--- src/rtl/frame_pkg.sv ---
// Shared definitions for the frame sequencer: FSM state encoding, frame
// geometry constants, header byte offsets and the dimension legality check.
package frame_pkg;

    typedef enum logic [2:0] {
        ST_IDLE,
        ST_ARM,
        ST_HEADER,
        ST_PIXELS,
        ST_DONE
    } state_t;

    // Frame geometry: a 4-byte header followed by 3 bytes (R, G, B) per pixel.
    localparam int HDR_BYTES     = 4;
    localparam int BYTES_PER_PIX = 3;

    // Position of each header field in the byte stream.
    localparam logic [1:0] HDR_H_LO = 2'd0;
    localparam logic [1:0] HDR_H_HI = 2'd1;
    localparam logic [1:0] HDR_W_LO = 2'd2;
    localparam logic [1:0] HDR_W_HI = HDR_BYTES[1:0] - 2'd1;

    // Byte phase on which a pixel is complete (the blue byte).
    localparam logic [1:0] LAST_PHASE = BYTES_PER_PIX[1:0] - 2'd1;

    // A dimension pair is usable when both sides are non-zero and within range.
    function automatic logic dims_ok(input logic [15:0] h,
                                     input logic [15:0] w,
                                     input logic [15:0] max_dim);
        return (h != 16'd0) && (w != 16'd0) && (h <= max_dim) && (w <= max_dim);
    endfunction

endpackage

--- src/rtl/frame_sequencer_pixel_coord_counter.sv ---
// Pixel coordinate generator: tracks the byte phase within a pixel and the
// (x, y) position, and flags the first pixel, end of line and last pixel.
module pixel_coord_counter
    import frame_pkg::*;
(
    input  logic        clk,
    input  logic        reset,
    input  logic        i_clear,
    input  logic        i_step,
    input  logic [15:0] i_width,
    input  logic [15:0] i_height,
    output logic [15:0] o_x,
    output logic [15:0] o_y,
    output logic        o_pix_end,
    output logic        o_sof,
    output logic        o_eol,
    output logic        o_eof
);

    logic [1:0]  r_phase;
    logic [15:0] r_x;
    logic [15:0] r_y;
    logic        w_eol;
    logic        w_last_row;

    // Dimensions are known non-zero here, so the minus-one never underflows.
    assign w_eol      = (r_x == i_width - 16'd1);
    assign w_last_row = (r_y == i_height - 16'd1);

    assign o_x       = r_x;
    assign o_y       = r_y;
    assign o_pix_end = (r_phase == LAST_PHASE);
    assign o_sof     = (r_x == 16'd0) && (r_y == 16'd0);
    assign o_eol     = w_eol;
    assign o_eof     = w_eol && w_last_row;

    // Advance one byte per step; on the blue byte move to the next pixel.
    always_ff @(posedge clk or negedge reset) begin
        if (!reset) begin
            r_phase <= 2'd0;
            r_x     <= 16'd0;
            r_y     <= 16'd0;
        end else if (i_clear) begin
            r_phase <= 2'd0;
            r_x     <= 16'd0;
            r_y     <= 16'd0;
        end else if (i_step) begin
            // NOTE: non-blocking assignments so every register sees pre-edge values.
            if (o_pix_end) begin
                r_phase <= 2'd0;
                if (w_eol) begin
                    r_x <= 16'd0;
                    r_y <= r_y + 16'd1;
                end else begin
                    r_x <= r_x + 16'd1;
                end
            end else begin
                r_phase <= r_phase + 2'd1;
            end
        end
    end

endmodule

--- src/rtl/frame_sequencer.sv ---
// Frame sequencer: arms the byte-stream parser, meters the header and the
// 3*H*W payload bytes out of the source, snoops the frame dimensions, and
// emits pixel coordinates and markers aligned with the parser's sample strobe.
module frame_sequencer
    import frame_pkg::*;
#(
    parameter logic [15:0] MAX_DIM = 16'd1024
) (
    input  logic        clk,
    input  logic        reset,
    input  logic        start,
    input  logic [7:0]  src_data,
    output logic        src_en,
    output logic        parser_rst,
    input  logic        parser_sample,
    output logic        pix_valid,
    output logic [15:0] pix_x,
    output logic [15:0] pix_y,
    output logic        pix_sof,
    output logic        pix_eol,
    output logic        pix_eof,
    output logic [15:0] frame_height,
    output logic [15:0] frame_width,
    output logic        busy,
    output logic        frame_done,
    output logic        dim_err,
    output logic        sync_err
);

    state_t      r_state;
    logic [1:0]  r_hdr_cnt;
    logic        r_src_en;
    logic        r_parser_rst;
    logic        r_pix_valid;
    logic [15:0] r_pix_x;
    logic [15:0] r_pix_y;
    logic        r_pix_sof;
    logic        r_pix_eol;
    logic        r_pix_eof;
    logic [15:0] r_height;
    logic [15:0] r_width;
    logic        r_frame_done;
    logic        r_dim_err;
    logic        r_sync_err;

    logic [15:0] w_x;
    logic [15:0] w_y;
    logic        w_pix_end;
    logic        w_sof;
    logic        w_eol;
    logic        w_eof;
    logic        w_in_pixels;

    assign w_in_pixels = (r_state == ST_PIXELS);

    // Coordinates are held at zero outside PIXELS, so they start fresh each frame.
    pixel_coord_counter u_coord (
        .clk       (clk),
        .reset     (reset),
        .i_clear   (!w_in_pixels),
        .i_step    (w_in_pixels),
        .i_width   (r_width),
        .i_height  (r_height),
        .o_x       (w_x),
        .o_y       (w_y),
        .o_pix_end (w_pix_end),
        .o_sof     (w_sof),
        .o_eol     (w_eol),
        .o_eof     (w_eof)
    );

    // Frame FSM with registered outputs; src_en drops on the edge that takes the last byte.
    always_ff @(posedge clk or negedge reset) begin
        if (!reset) begin
            r_state      <= ST_IDLE;
            r_hdr_cnt    <= 2'd0;
            r_src_en     <= 1'b0;
            r_parser_rst <= 1'b0;
            r_pix_valid  <= 1'b0;
            r_pix_x      <= 16'd0;
            r_pix_y      <= 16'd0;
            r_pix_sof    <= 1'b0;
            r_pix_eol    <= 1'b0;
            r_pix_eof    <= 1'b0;
            r_height     <= 16'd0;
            r_width      <= 16'd0;
            r_frame_done <= 1'b0;
            r_dim_err    <= 1'b0;
            r_sync_err   <= 1'b0;
        end else begin
            // Strobes default low so each one lasts exactly one cycle.
            r_parser_rst <= 1'b0;
            r_pix_valid  <= 1'b0;
            r_pix_sof    <= 1'b0;
            r_pix_eol    <= 1'b0;
            r_pix_eof    <= 1'b0;
            r_frame_done <= 1'b0;

            // Our pixel strobe must coincide with the parser's, cycle for cycle.
            if ((r_state == ST_PIXELS || r_state == ST_DONE) &&
                (r_pix_valid != parser_sample)) begin
                r_sync_err <= 1'b1;
            end

            case (r_state)
                ST_IDLE: begin
                    if (start) begin
                        r_state      <= ST_ARM;
                        r_src_en     <= 1'b1;
                        r_parser_rst <= 1'b1;
                        r_dim_err    <= 1'b0;
                        r_sync_err   <= 1'b0;
                    end
                end

                ST_ARM: begin
                    r_height[7:0] <= src_data;
                    r_hdr_cnt     <= HDR_H_HI;
                    r_state       <= ST_HEADER;
                end

                ST_HEADER: begin
                    r_hdr_cnt <= r_hdr_cnt + 2'd1;
                    case (r_hdr_cnt)
                        HDR_H_HI: r_height[15:8] <= src_data;
                        HDR_W_LO: r_width[7:0]   <= src_data;
                        default: begin
                            r_width[15:8] <= src_data;
                            if (dims_ok(r_height, {src_data, r_width[7:0]}, MAX_DIM)) begin
                                r_state <= ST_PIXELS;
                            end else begin
                                r_dim_err    <= 1'b1;
                                r_src_en     <= 1'b0;
                                r_frame_done <= 1'b1;
                                r_state      <= ST_DONE;
                            end
                        end
                    endcase
                end

                ST_PIXELS: begin
                    if (w_pix_end) begin
                        r_pix_valid <= 1'b1;
                        r_pix_x     <= w_x;
                        r_pix_y     <= w_y;
                        r_pix_sof   <= w_sof;
                        r_pix_eol   <= w_eol;
                        r_pix_eof   <= w_eof;
                        if (w_eof) begin
                            r_src_en     <= 1'b0;
                            r_frame_done <= 1'b1;
                            r_state      <= ST_DONE;
                        end
                    end
                end

                ST_DONE: r_state <= ST_IDLE;

                default: r_state <= ST_IDLE;
            endcase
        end
    end

    assign src_en       = r_src_en;
    assign parser_rst   = r_parser_rst;
    assign pix_valid    = r_pix_valid;
    assign pix_x        = r_pix_x;
    assign pix_y        = r_pix_y;
    assign pix_sof      = r_pix_sof;
    assign pix_eol      = r_pix_eol;
    assign pix_eof      = r_pix_eof;
    assign frame_height = r_height;
    assign frame_width  = r_width;
    assign busy         = (r_state != ST_IDLE);
    assign frame_done   = r_frame_done;
    assign dim_err      = r_dim_err;
    assign sync_err     = r_sync_err;

endmodule

--- config.mk ---
export PLATFORM = asap7
export DESIGN_NAME = frame_sequencer
export DESIGN_NICKNAME = d
export VERILOG_FILES = /design/src/rtl/frame_pkg.sv /design/src/rtl/frame_sequencer_pixel_coord_counter.sv /design/src/rtl/frame_sequencer.sv
export SDC_FILE = /design/constraint.sdc
export NUM_CORES = 1
export LEC_CHECK = 0
export ABC_AREA = 1
export BUFFER_PORTS_ARGS = -buffer_cell BUFx4_ASAP7_75t_R
export CORE_ASPECT_RATIO = 1.1
export CORE_MARGIN = 2
export CORE_UTILIZATION = 60
export CORNER = BC
export CTS_BUF_LIST = BUFx8_ASAP7_75t_R
export DETAILED_ROUTE_END_ITERATION = 8
export HOLD_SLACK_MARGIN = 2.0
export PLACE_DENSITY_LB_ADDON = 0.08
export RECOVER_POWER = 50
export REMOVE_ABC_BUFFERS = 1
export SKIP_LAST_GASP = 1
export SYNTH_ARGS = -nofsm -noshare
export SYNTH_HDL_FRONTEND = slang
export SYNTH_SLANG_ARGS = --single-unit
--- constraint.sdc ---
# times in ps, capacitances in fF
create_clock -name clk -period 820 [get_ports clk]
set_clock_uncertainty 20 [all_clocks]
set_input_delay 41 -clock clk [delete_from_list [all_inputs] [get_ports clk]]
set_output_delay 41 -clock clk [all_outputs]
set_load 0.5 [all_outputs]
Word-level counts from Yosys, hierarchy flattened
Cells that the tools add are included.
Operators by class
  order comparisons: 2
  bitwise gates (word level): 1
  multiplexer cells: 43
  reduce and logical (&&, ||, !) cells: 25
  equal/unequal tests: 16
  add/sub/neg operators: 6
Operators by type and width (count)
  $mux 16: 6
  $add 16x1->16 const B: 2
  $eq 16x16->1: 2
  $le 16x11->1 const B: 2
  $logic_not 16->1: 2
  $reduce_bool 16->1: 2
  $sub 16x1->16 const B: 2
  $mux 1: 25
  $mux 3: 5
  $pmux 3 s4: 1
  $reduce_and 2->1: 5
  $ne 2x2->1 const B: 4
  $reduce_and 4->1: 2
  $eq 3x2->1 const B: 2
  $logic_and 1x1->1: 6
  $reduce_and 6->1: 1
  $reduce_bool 3->1: 2
  $add 2x1->2 const B: 2
  $eq 2x2->1 const B: 2
  $mux 2: 2
  $ne 2x1->1 const B: 2
  $pmux 1 s2: 2
  $pmux 2 s2: 1
  $reduce_bool 2->1: 2
  9 further kinds: 9
Storage, ports and cells
  logic and storage cells: 113
  register bits: 112
  output and inout port bits: 74

Depth between registers and ports, before layout
Gate-level depths: netlist of run 1.
  depth in word-level cells: 7
  mapped depth: 17
  mapped depth without buffers: 15

Modules after synthesis
Synthesis of run 1 repeated with hierarchy kept, for this count alone.
Unflattened totals
  cell total of the unflattened synthesis: 859
  area total of the unflattened synthesis: 110.618 sq um
Modules (own cells, without submodules)
  pixel_coord_counter: cells an instance 478, seq. area each 12.889 sq um, area an instance 56.993 sq um, instances 1
  frame_sequencer: cells an instance 381, seq. area each 29.568 sq um, area an instance 53.625 sq um, instances 1

Worst setup path after synthesis of run 1
No wires, ideal clock.
  path kind: reg2reg
  from: reg r_width[8] (netlist: frame_width[8])
  to: reg u_coord.r_y[1] (netlist: u_coord.o_y[1])
  path slack: 511.1 ps
  clock period less this slack: 308.9 ps
  data required time: 785.3 ps
  cell stages (with the launch flop): 16
  library setup time: 14.7 ps
  arrival: 274.3 ps
  cells stage by stage: DFFASRHQNx1 NAND2x2 NOR2x1 NAND2x1 NOR2x2 XOR2x2 NAND2x2 NOR2x1 NAND2x1 NOR2x1 NAND2x2 AOI21x1 BUFx6f BUFx12f NAND2x1 OA21x2
On the way
  cells in the longest elaborated chain, start to end: 4
RTL lines
  from (decl): line frame_sequencer.sv:41  | logic [15:0] r_width;
  from (signal assigned): line frame_sequencer.sv:128  | r_width[15:8] <= src_data;
  $sub 16x1->16: line frame_sequencer_pixel_coord_counter.sv:27  | assign w_eol = (r_x == i_width - 16'd1);
  $eq 16x16->1: line frame_sequencer_pixel_coord_counter.sv:27
  $ne 2x1->1 (no source line)
  $reduce_and 2->1 (no source line)
  to (signal assigned): line frame_sequencer_pixel_coord_counter.sv:53  | r_y <= r_y + 16'd1;
  to (decl): line frame_sequencer_pixel_coord_counter.sv:22  | logic [15:0] r_y;
Every way passes these cells.
A chain may end at the register's enable or synchronous reset.

Final worst setup path of run 1
  from: reg r_state[0]
  to: reg u_coord.r_y[9] (netlist: u_coord.o_y[9])
On the way
  cells in the longest elaborated chain, start to end: 3
  elaborated cells on any way between the ends: 5
  classes of those cells: eq/ne: 3; mux: 1; reduce/logical: 1
RTL lines
  from (decl): line frame_sequencer.sv:30  | state_t r_state;
  from (signal assigned): line frame_sequencer.sv:75  | r_state <= ST_IDLE;
  from (signal assigned): line frame_sequencer.sv:108  | r_state <= ST_ARM;
  from (signal assigned): line frame_sequencer.sv:119  | r_state <= ST_HEADER;
  $eq 3x2->1 (*): line frame_sequencer.sv:54  | assign w_in_pixels = (r_state == ST_PIXELS);
  $ne 2x1->1 (no source line)
  $reduce_and 2->1 (no source line)
Mark *: on every way between the ends. The rest lies on a longest branch, timed or not.

==> key figures, run 1 <==
Outcome
  • Status: finished, violations left
  • Failing checks: max-capacitance violations, max-slew violations

Die
  • Die area: 308 um^2
  • Die outline height: approximately 18 um
  • Core region area: ~180 um^2
  • Die Span X: approximately 17 um
  • Rows: 52
  • IO Pins: 86
  • Initial Utilization: 61.0%

Timing
  • RSZ-0062 raised after global routing: false
  • Least-Margin Pin Slew: 398 ps
  • Max-slew violations: ~110
  • Relative slew slack: -24.4%
  • Final Hold Violating Endpoints: 0
  • Final setup violating endpoints: 0
  • Final setup TNS: 0 ps
  • Hold_ws: 9.87 ps
  • Final Cycle Share: 47.9%
  • Fmax: 2550 MHz
  • Fin worst setup slack: roughly 430 ps
  • Fin crit period: between 300 and 400 ps

Worst setup path
  • Slowest cell on the critical path: AND3x1
  • CP arrival: approximately 400 ps
  • Crit. path cell count: 8
  • CP max FO: 17
  • R2R setup slack: approximately 430 ps
  • R2R depth: 8
  • Required @ worst endpoint: roughly 830 ps
  • CP Launch Type: flip-flop
  • CP top delay family: simple AND/OR/NAND/NOR gates
  • Critical path class: reg2reg
  • Crit path from: r_state[0]
  • RR Endpoint: u_coord.o_y[9]
  • CP endpoint kind: flip-flop
  • Reg2reg start: r_state[0]
  • Worst Path Buf+Inv: 3
  • Worst-path cell chain: INVx1, AND3x1, INVx1, NOR2x1, AOI21x1, BUFx12, AO21x1, NOR2x1
  • Critical path endpoint: u_coord.o_y[9]
  • CP max stage delay: 66 ps

Placement
  • Hpwl dp: ~1800 um
  • Placed instance count: about 1100
  • Dpl ws: approximately 440 ps
  • PortBufs: 85
  • Placer Congestion: between 0.5 and 0.6
  • Placed instance area: 124 um^2

Clock network
  • Worst skew pair latency: 46 ps
  • CTS tree: built
  • Root Buffer: BUFx8
  • Clock Sinks: around 110
  • Total setup buffers inserted after CTS: 0
  • H-tree level count: 3
  • Num CTS Buffers: 9
  • Clock-pin slew on the worst setup and hold paths: around 17 ps
  • Clock buffer depth: 2

Cells and area
  • Filler Cells Inserted: 1006
  • Area grow syn2layout: 15.9%
  • Share of layout cells above drive strength 1: 20.6%
  • Diodes inserted: 0
  • Final non-filler cell total: 1140
  • Post-route cell area: 127 um^2
  • Final nets: 1043
  • Most frequent cells in the layout: INVx1 (140), NOR2x1 (140), DFFASRHQNx1 (112), TIEHIx1 (112), BUFx4 (84)

Route
  • Antenna Nets Post-Route: 0
  • Drt wl/cell: approximately 2.0 um
  • Post-Route WL: between 2000 and 2500 um
  • DRT Pass-1 Iters: 4
  • DR vias: between 7000 and 8000
  • Via/cell ratio: between 6 and 7
  • Initial DRC Count: around 200
  • DRC Markers: 0

Yosys
  • Synth Instances: around 850
  • Combined area of all synthesized cells: approximately 110 um^2
  • Top FF cell, synth: DFFASRHQNx1
  • Syn Area/Cell: between 0.1 and 0.15 um^2
  • Async set or reset register ratio after synthesis: 100%
  • Area leader, netlist: DFFASRHQNx1
  • YS warnings: 1
  • Area share of the leading cell type in the synthesized netlist: about two fifths
  • Seq cells post-synth: about 110
  • Synth top area cells: DFFASRHQNx1 (39%), NOR2x1 (11%), AO21x1 (6.6%)
  • Synth unique cells: 34
  • Sequential cell area fraction in the yosys report: 38.6%

Power and ir drop
  • Pleak: 68.0 nW
  • Power per cell area: ~8600 nW/um^2
  • VDD IR max: approximately 2.4 mV

Global routing
  • Total gr overflow: 0
  • Largest net degree at the start of global routing: approximately 110
  • Vias in the first global route: a little under 7000
  • Global Route Usage Sum: around 9%
  • First-pass GRT wire length: 3600 um

Flow run
  • Number of max-cap violations: 1

Worst hold path
  • HP Class: in2reg
[where the power goes]
group          leakage, nW  total, mW  internal [mW]  switching (mW)
clock                 2.05      0.142         0.0583          0.0833
sequential            11.8      0.273          0.207          0.0667
combinational         54.2      0.686          0.313           0.373
total                 68.0       1.10          0.578           0.522
[worst register-to-register path, stage by stage, from the launching register on]
cell and delay (ps):
DFFASRHQNx1 53, INVx1 24, AND3x1 67, INVx1 50, NOR2x1 42, AOI21x1 48
BUFx12 43, AO21x1 26, NOR2x1 8
[synthesized netlist by cell type (all sizes together), types with 8 or more instances]
cell type,n
AND4,9
DFFASRHQN,112
XOR2,35
BUF,35
NOR2,147
AOI21,24
NAND2,91
OAI21,30
AO21,83
NAND3,31
AND2,23
AND3,33
XNOR2,11
INV,145
NOR3,8
[state kept, by name, summed over array words and instances (netlist names), 2 cells and up]
signal and count:
u_coord.o_y 16, r_state 3, pix_y 16, frame_width 16, r_hdr_cnt 2, frame_height 16
u_coord.o_x 16, pix_x 16, u_coord.r_phase 2
[worst min path at each step]
| stage | cells past startpoint | to | startpoint | slack [ps] |
|---|---|---|---|---|
| after floorplan | 0 | dim_err | reset | 4 |
| after global placement | 1 | dim_err | dim_err | 19 |
| after detailed placement | 1 | sync_err | sync_err | 19 |
| after CTS | 4 | r_state[1] | start | 8 |
| after global routing | 3 | parser_rst | start | 8 |
| final | 3 | parser_rst | start | 10 |
[kinds of logic (layout without fill, tap and decap cells)]
logic type	Yosys count	in the layout	share of synthesized area [%]
buffers and inverters	180	257	8.59
and+or+nand+nor	362	362	32.6
other	1	112	0.0398
xor gates and xnor gates	46	46	6.73
AOI/OAI and AO/OA	147	147	13.4
DFF	112	112	38.6
[per-stage QoR]
step | utilization (%) | power [mW]
global route | 70.6 | 1.14
detailed placement | 68.6 | 0.964
floorplan | - | 0.841
CTS | 70.6 | 1.10
global placement | 68.5 | 0.960
finish | 70.6 | 1.10
[per-layer routing]
| metal | vias up | global-route usage [%] | routed length (um) | part of all wire [%] |
|---|---|---|---|---|
| M1 | 2890 | - | - | - |
| M2 | 4101 | 19.9 | 791 | 34 |
| M3 | 423 | 19.7 | 1180 | 51 |
| M4 | 92 | 2.65 | 232 | 10 |
| M5 | 2 | 2.75 | 92 | 4.0 |
| M6 | 0 | 0 | 3 | 0.13 |
| M7 | - | 0 | 0 | 0 |
[repair_timing]
action,4_1_cts,5_1_grt
hold buffers,9,0
endpoints found under the hold margin,28,0
resized for setup,0,0
[cell type report]
class                      count  area [um^2]  share of cell area, %
multi-input combinational    555         58.0                   45.5
sequential                   112         42.5                   33.3
timing repair buffer          96         9.62                   7.55
inverter                     145         6.43                   5.05
tie                          112         4.90                   3.84
tap                          104         3.03                   2.38
clock buffer                   9         1.57                   1.24
clock inverter                 7         1.37                   1.08
Power figures use the tool's default switching activity.
==> run 2: changes to the inputs <==
Clock period 820 ps to 370 ps, I/O delays scaled along.
==> key figures, run 2 (same netlist as run 1, synthesis figures left out) <==
Clock network
  • CTS tree: built (unchanged)
  • Total setup buffers inserted after CTS: 0 (unchanged)
  • PostCTS Resize Cnt: 0 (unchanged)
  • Root Buffer: BUFx8 (unchanged)
  • Clock buffer depth: 2 (unchanged)
  • Num CTS Buffers: 9 (unchanged)
  • Worst skew pair latency: 46 ps (about the same)
  • Clock Sinks: 112 (unchanged)
  • CTS Hold Bufs: 23 (was 9)
  • Clock-pin slew on the worst setup and hold paths: 17 ps (about the same)
  • H-tree level count: 3 (unchanged)

Cells and area
  • Diodes inserted: 0 (unchanged)
  • Share of layout cells above drive strength 1: 22.1% (was 20.6%)
  • Commonest non-fill, non-tap cell in the layout: INVx1
  • Most frequent cells in the layout: INVx1 (141), NOR2x1 (140), DFFASRHQNx1 (112), TIEHIx1 (112), BUFx4 (84) (was INVx1 (140), NOR2x1 (140), DFFASRHQNx1 (112), TIEHIx1 (112), BUFx4 (84))
  • Final non-filler cell total: 1162 (was 1140)
  • Area grow syn2layout: 16.5% (was 15.9%)
  • Final nets: 1065 (was 1043)

Power and ir drop
  • Int Power: 1.28 mW (was 578 uW)
  • Clock power share: 11.9% (was 12.9%)
  • Sequential share of power: 24.5% (was 24.8%)
  • Pleak: 68.9 nW (was 68.0 nW)
  • Switching pwr: 1.15 mW (was 522 uW)
  • Total power: 2.43 mW (was 1.10 mW)
  • Combinational share of power: 63.6% (was 62.3%)
  • Switching Fraction: 47.2% (was 47.5%)
  • VDD IR max: 5.76 mV (was 2.42 mV)
  • Power per cell area: 19000 nW/um^2 (was 8640 nW/um^2)

Timing
  • RSZ-0062 raised after global routing: false (unchanged)
  • Final Cycle Share: 90.1% (was 47.9%)
  • Final Hold Violating Endpoints: 0 (unchanged)
  • Least-Margin Pin Slew: 439 ps (was 398 ps)
  • Max-slew violations: 113 (unchanged)
  • Fmax: 3000 MHz (was 2550 MHz)
  • Hold_ws: 4.26 ps (was 9.87 ps)
  • Fin crit period: 334 ps (was 393 ps)
  • Final setup violating endpoints: 0 (unchanged)
  • Relative slew slack: -37.1% (was -24.4%)

Die
  • Die area: 308 um^2 (unchanged)
  • Initial Utilization: 61.0% (unchanged)
  • Die Span X: 16.9 um (unchanged)
  • Rows: 52 (unchanged)
  • Die outline height: 18.2 um (unchanged)
  • IO Pins: 86 (unchanged)
  • Core region area: 180 um^2 (unchanged)

Global routing
  • Total gr overflow: 0 (unchanged)
  • Largest net degree at the start of global routing: 113 (unchanged)
  • Global Route Usage Sum: 9.22% (was 9.26%)
  • GR Util M2: 20.0% (was 19.9%)
  • First-pass GRT wire length: 3610 um (was 3600 um)
  • M3 GRT Util: 20.0% (was 19.7%)
  • M4 usage in global routing: 2.45% (was 2.65%)
  • Vias in the first global route: 6912 (was 6862)
  • Peak-usage layer in the global routing report: M2 (unchanged)

Outcome
  • Failing checks: max-capacitance violations, max-slew violations (unchanged)
  • Status: finished, violations left (unchanged)

Flow run
  • Number of max-cap violations: 1 (unchanged)

Route
  • DR vias: 7682 (was 7508)
  • Initial DRC Count: 156 (was 204)
  • Antenna Nets Post-Route: 0 (unchanged)
  • DRT Pass-1 Iters: 4 (unchanged)
  • Via/cell ratio: 6.61 (was 6.59)
  • DRC Markers: 0 (unchanged)
  • Post-Route WL: 2300 um (about the same)
  • Drt wl/cell: 1.98 um (was 2.02 um)

Placement
  • Hpwl dp: 1780 um (was 1790 um)
  • Placer Congestion: 0.593 (was 0.591)
  • Placed instance count: 1122 (was 1115)
  • PortBufs: 85 (unchanged)

Worst setup path
  • CP Launch Type: flip-flop (unchanged)
  • CP endpoint kind: flip-flop (unchanged)
  • Critical path class: reg2reg (unchanged)
  • CP arrival: 343 ps (was 403 ps)
  • R2R depth: 14 (was 8)
  • CP max FO: 18 (was 17)
  • Required @ worst endpoint: 380 ps (was 831 ps)

Worst hold path
  • HP Class: in2reg (unchanged)
  • Hold Path Depth: 4 (was 3)
## run 2: layout make-up
cell class | count | area, um^2
multi-input cells | 555 | 58.0
repair buffers | 118 | 11.2
clock buffers | 9 | 1.57
well taps | 104 | 3.03
inverters | 145 | 6.43
fillers | 1009 | 52.3
flip-flops and latches | 112 | 42.5
tie cells | 112 | 4.90
clock inverters | 7 | 0.569
## run 2: power groups by stage
stage	Clock, mW	Combinational (mW)	Sequential [mW]
detailed placement	0	1.54	0.605
CTS	0.290	1.55	0.596
global placement	0	1.54	0.603
floorplan	0	1.27	0.596
global route	0.303	1.62	0.604
finish	0.289	1.55	0.596
## run 2: final timing paths
check / start / end / slack, ps
worst max-delay path: frame_width[1] / u_coord.o_y[9] / 36
worst min-delay path: src_data[7] / frame_height[15] / 4
worst max register to register: frame_width[1] / u_coord.o_y[9] / 36
worst min register to register: sync_err / sync_err / 20
max in group asynchronous: reset / frame_height[9] / 184
min in group asynchronous: reset / pix_x[11] / 33
## run 2: per-layer routing
| layer | up-vias | wire length, um |
|---|---|---|
| M1 | 2934 | - |
| M6 | 2 | 0 |
| M5 | 2 | 69 |
| M2 | 4231 | 780 |
| M4 | 89 | 245 |
| M7 | - | 0 |
| M3 | 424 | 1210 |
## run 2: worst max-delay path, cell delays in order, from the launching register on
cell	delay, ps
DFFASRHQNx1	58
NAND2x2	22
NOR2x2	18
NAND2x2	14
NOR2x2	18
XOR2x2	29
NAND2x2	10
NOR2x1	9
NAND2x1	10
NOR2x1	12
NAND2x2	16
AOI21x1	15
BUFx3	32
AO21x1	24
NOR2x1	7
## run 2: stage by stage
step | setup TNS, ps | setup WS [ps] | utilization, % | cell area, um^2
3_5_place_dp | 0 | 42.3 | 68.9 | 124
6_report | 0 | 36.5 | 71.0 | 128
2_1_floorplan | -184 | -43.5 | - | 112
5_1_grt | 0 | 26.7 | 71.0 | 128
4_1_cts | 0 | 37.9 | 71.0 | 128
3_3_place_gp | 0 | 44.4 | 68.9 | 124
==> run 3: changes to the inputs <==
Settings changed: CORE_UTILIZATION 60 to 55.
Clock period 370 ps to 302 ps, I/O delays scaled along.
==> key figures, run 3 (same netlist as run 1, synthesis figures left out) <==
Cells and area
  • Most frequent cells in the layout: INVx1 (140), NOR2x1 (140), DFFASRHQNx1 (112), TIEHIx1 (112), BUFx4 (84) (was INVx1 (141), NOR2x1 (140), DFFASRHQNx1 (112), TIEHIx1 (112), BUFx4 (84))
  • Diodes inserted: 0 (unchanged)
  • Post-route cell area: 136 um^2 (was 128 um^2)
  • Fin util: 69.7% (was 71.0%)
  • Share of layout cells above drive strength 1: 27.8% (was 22.1%)
  • Final nets: 1148 (was 1065)
  • Area grow syn2layout: 23.8% (was 16.5%)

Placement
  • Dpl ws: -3.14 ps (was 42.3 ps)
  • Placed instance area: 130 um^2 (was 124 um^2)
  • Placer Congestion: 0.594 (was 0.593)
  • PortBufs: 85 (unchanged)
  • Hpwl dp: 1900 um (was 1780 um)

Power and ir drop
  • Int Power: 1.82 mW (was 1.28 mW)
  • Pleak: 78.3 nW (was 68.9 nW)
  • VDD IR max: 8.51 mV (was 5.76 mV)
  • Combinational share of power: 68.4% (was 63.6%)
  • Total power: 3.28 mW (was 2.43 mW)
  • Switching pwr: 1.46 mW (was 1.15 mW)
  • Power per cell area: 24100 nW/um^2 (was 19000 nW/um^2)
  • Switching Fraction: 44.5% (was 47.2%)
  • Clock power share: 11.2% (was 11.9%)
  • Sequential share of power: 20.4% (was 24.5%)

Timing
  • Least-Margin Pin Slew: 238 ps (was 439 ps)
  • Hold_ws: 2.83 ps (was 4.26 ps)
  • Fin crit period: 308 ps (was 334 ps)
  • RSZ-0062 raised after global routing: true (was false)
  • Relative slew slack: 25.5% (was -37.1%)
  • Fmax: 3250 MHz (was 3000 MHz)
  • Fin worst setup slack: -6.11 ps (was 36.5 ps)
  • Final Cycle Share: 102% (was 90.1%)
  • Final Hold Violating Endpoints: 0 (unchanged)
  • Max-slew violations: 0 (was 113)
  • Final setup violating endpoints: 20 (was 0)

Clock network
  • Clock Sinks: 112 (unchanged)
  • H-tree level count: 3 (unchanged)
  • Root Buffer: BUFx8 (unchanged)
  • Worst skew pair latency: 44 ps (was 46 ps)
  • Clock buffer depth: 2 (unchanged)
  • Num CTS Buffers: 9 (unchanged)
  • CTS tree: built (unchanged)
  • Clock-pin slew on the worst setup and hold paths: 17 ps (about the same)

Route
  • DRC Markers: 0 (unchanged)
  • Antenna Nets Post-Route: 0 (unchanged)
  • DR vias: 8002 (was 7682)
  • Post-Route WL: 2450 um (was 2300 um)
  • Via/cell ratio: 6.41 (was 6.61)
  • Initial DRC Count: 174 (was 156)
  • DRT Pass-1 Iters: 4 (unchanged)
  • Drt wl/cell: 1.96 um (was 1.98 um)

Die
  • Die Span X: 17.5 um (was 16.9 um)
  • Rows: 54 (was 52)
  • Initial Utilization: 56.3% (was 61.0%)
  • IO Pins: 86 (unchanged)
  • Core region area: 195 um^2 (was 180 um^2)
  • Die area: 329 um^2 (was 308 um^2)
  • Die outline height: 18.8 um (was 18.2 um)

Outcome
  • Status: finished, violations left (unchanged)
  • Failing checks: negative setup slack (was max-capacitance violations, max-slew violations)

Worst setup path
  • Required @ worst endpoint: 312 ps (was 380 ps)
  • CP arrival: 318 ps (was 343 ps)
  • Crit path from: frame_width[1] (unchanged)
  • Worst Path Buf+Inv: 3 (was 1)
  • Reg2reg start: frame_width[1] (unchanged)
  • Worst-path cell chain: NAND2x2, NOR2x2, BUFx3, XOR2x2, XOR2x2, NOR2x1, NAND2x1, NOR2x1, NAND2x2, AOI21x1, BUFx6f, BUFx6f, NAND2x1, OA21x2 (was NAND2x2, NOR2x2, NAND2x2, NOR2x2, XOR2x2, NAND2x2, NOR2x1, NAND2x1, NOR2x1, NAND2x2, AOI21x1, BUFx3, AO21x1, NOR2x1)
  • CP endpoint kind: flip-flop (unchanged)
  • Slowest cell on the critical path: DFFASRHQNx1 (unchanged)
  • CP max FO: 6 (was 18)
  • CP top delay family: simple AND/OR/NAND/NOR gates (unchanged)
  • Critical path class: reg2reg (unchanged)
  • CP max stage delay: 50 ps (was 58 ps)
  • CP Launch Type: flip-flop (unchanged)

Global routing
  • Global Route Usage Sum: 8.98% (was 9.22%)
  • Largest net degree at the start of global routing: 59 (was 113)
  • Vias in the first global route: 7251 (was 6912)
  • Total gr overflow: 0 (unchanged)
  • First-pass GRT wire length: 3800 um (was 3610 um)

Flow run
  • Number of max-cap violations: 0 (was 1)

Worst hold path
  • HP Start: src_data[7] (unchanged)
  • HP Class: in2reg (unchanged)
## run 3: changes by cell type in the layout (fill, tap and decap cells not counted), sizes merged
cell	previous run	this run
BUF	127	210
INV	152	150
CKINVDC	0	1
## run 3: power groups by stage
stage / combinational (mW) / sequential, mW / clock, mW
final: 2.25 / 0.670 / 0.367
after global routing: 2.35 / 0.677 / 0.382
after CTS: 2.25 / 0.671 / 0.368
after detailed placement: 2.20 / 0.682 / 0
after global placement: 2.19 / 0.680 / 0
after floorplan: 1.55 / 0.730 / 0
## run 3: repair_timing
item / in CTS / in global routing
setup buffers: 4 / 2
pin swaps: 0 / 10
hold buffers: 30 / 2
hold endpoints to repair: 122 / 2
cloned: 0 / 4
gates resized for setup: 0 / 10
setup endpoints to repair: 23 / 29
## run 3: per-layer routing
metal / vias to the layer above / routed length (um) / GRT usage, %
M1: 3100 / - / -
M2: 4369 / 828 / 19.3
M3: 450 / 1300 / 19.2
M4: 81 / 249 / 2.66
M5: 2 / 68 / 2.29
M6: 0 / 0 / 0
M7: - / 0 / 0
## run 3: per-stage QoR
step | setup TNS (ps) | cells
6_report | -50.8 | 1248
5_1_grt | -241 | 1248
3_5_place_dp | -27.2 | 1191
2_1_floorplan | -2507 | 924
3_3_place_gp | -0.338 | 1191
4_1_cts | -71.6 | 1240
## run 3: tightest hold or removal path, cell delays in order
cell,delay (ps)
BUFx2,11
BUFx4,18
BUFx2,18
AO21x1,17
## run 3: path summary, 6_finish.rpt
path | to | slack [ps] | depth (start not counted)
hold / removal | frame_height[15] | 3 | 4
hold reg to reg | dim_err | 20 | 1
setup / recovery | u_coord.o_y[1] | -6 | 14
setup reg to reg | u_coord.o_y[1] | -6 | 14
min in group asynchronous | frame_width[12] | 19 | 4
max in group asynchronous | u_coord.o_x[3] | 152 | 5
## run 3: final cells by class
type / instances / area (um^2)
Timing Repair Buffer: 200 / 18.7
Tie cell: 112 / 4.90
Inverter: 145 / 6.44
Tap cell: 108 / 3.15
Sequential cell: 112 / 42.5
Clock inverter: 5 / 0.685
Timing Repair inverter: 1 / 0.0729
Multi-Input combinational cell: 555 / 58.0
Fill cell: 1128 / 59.1
Clock buffer: 10 / 1.75
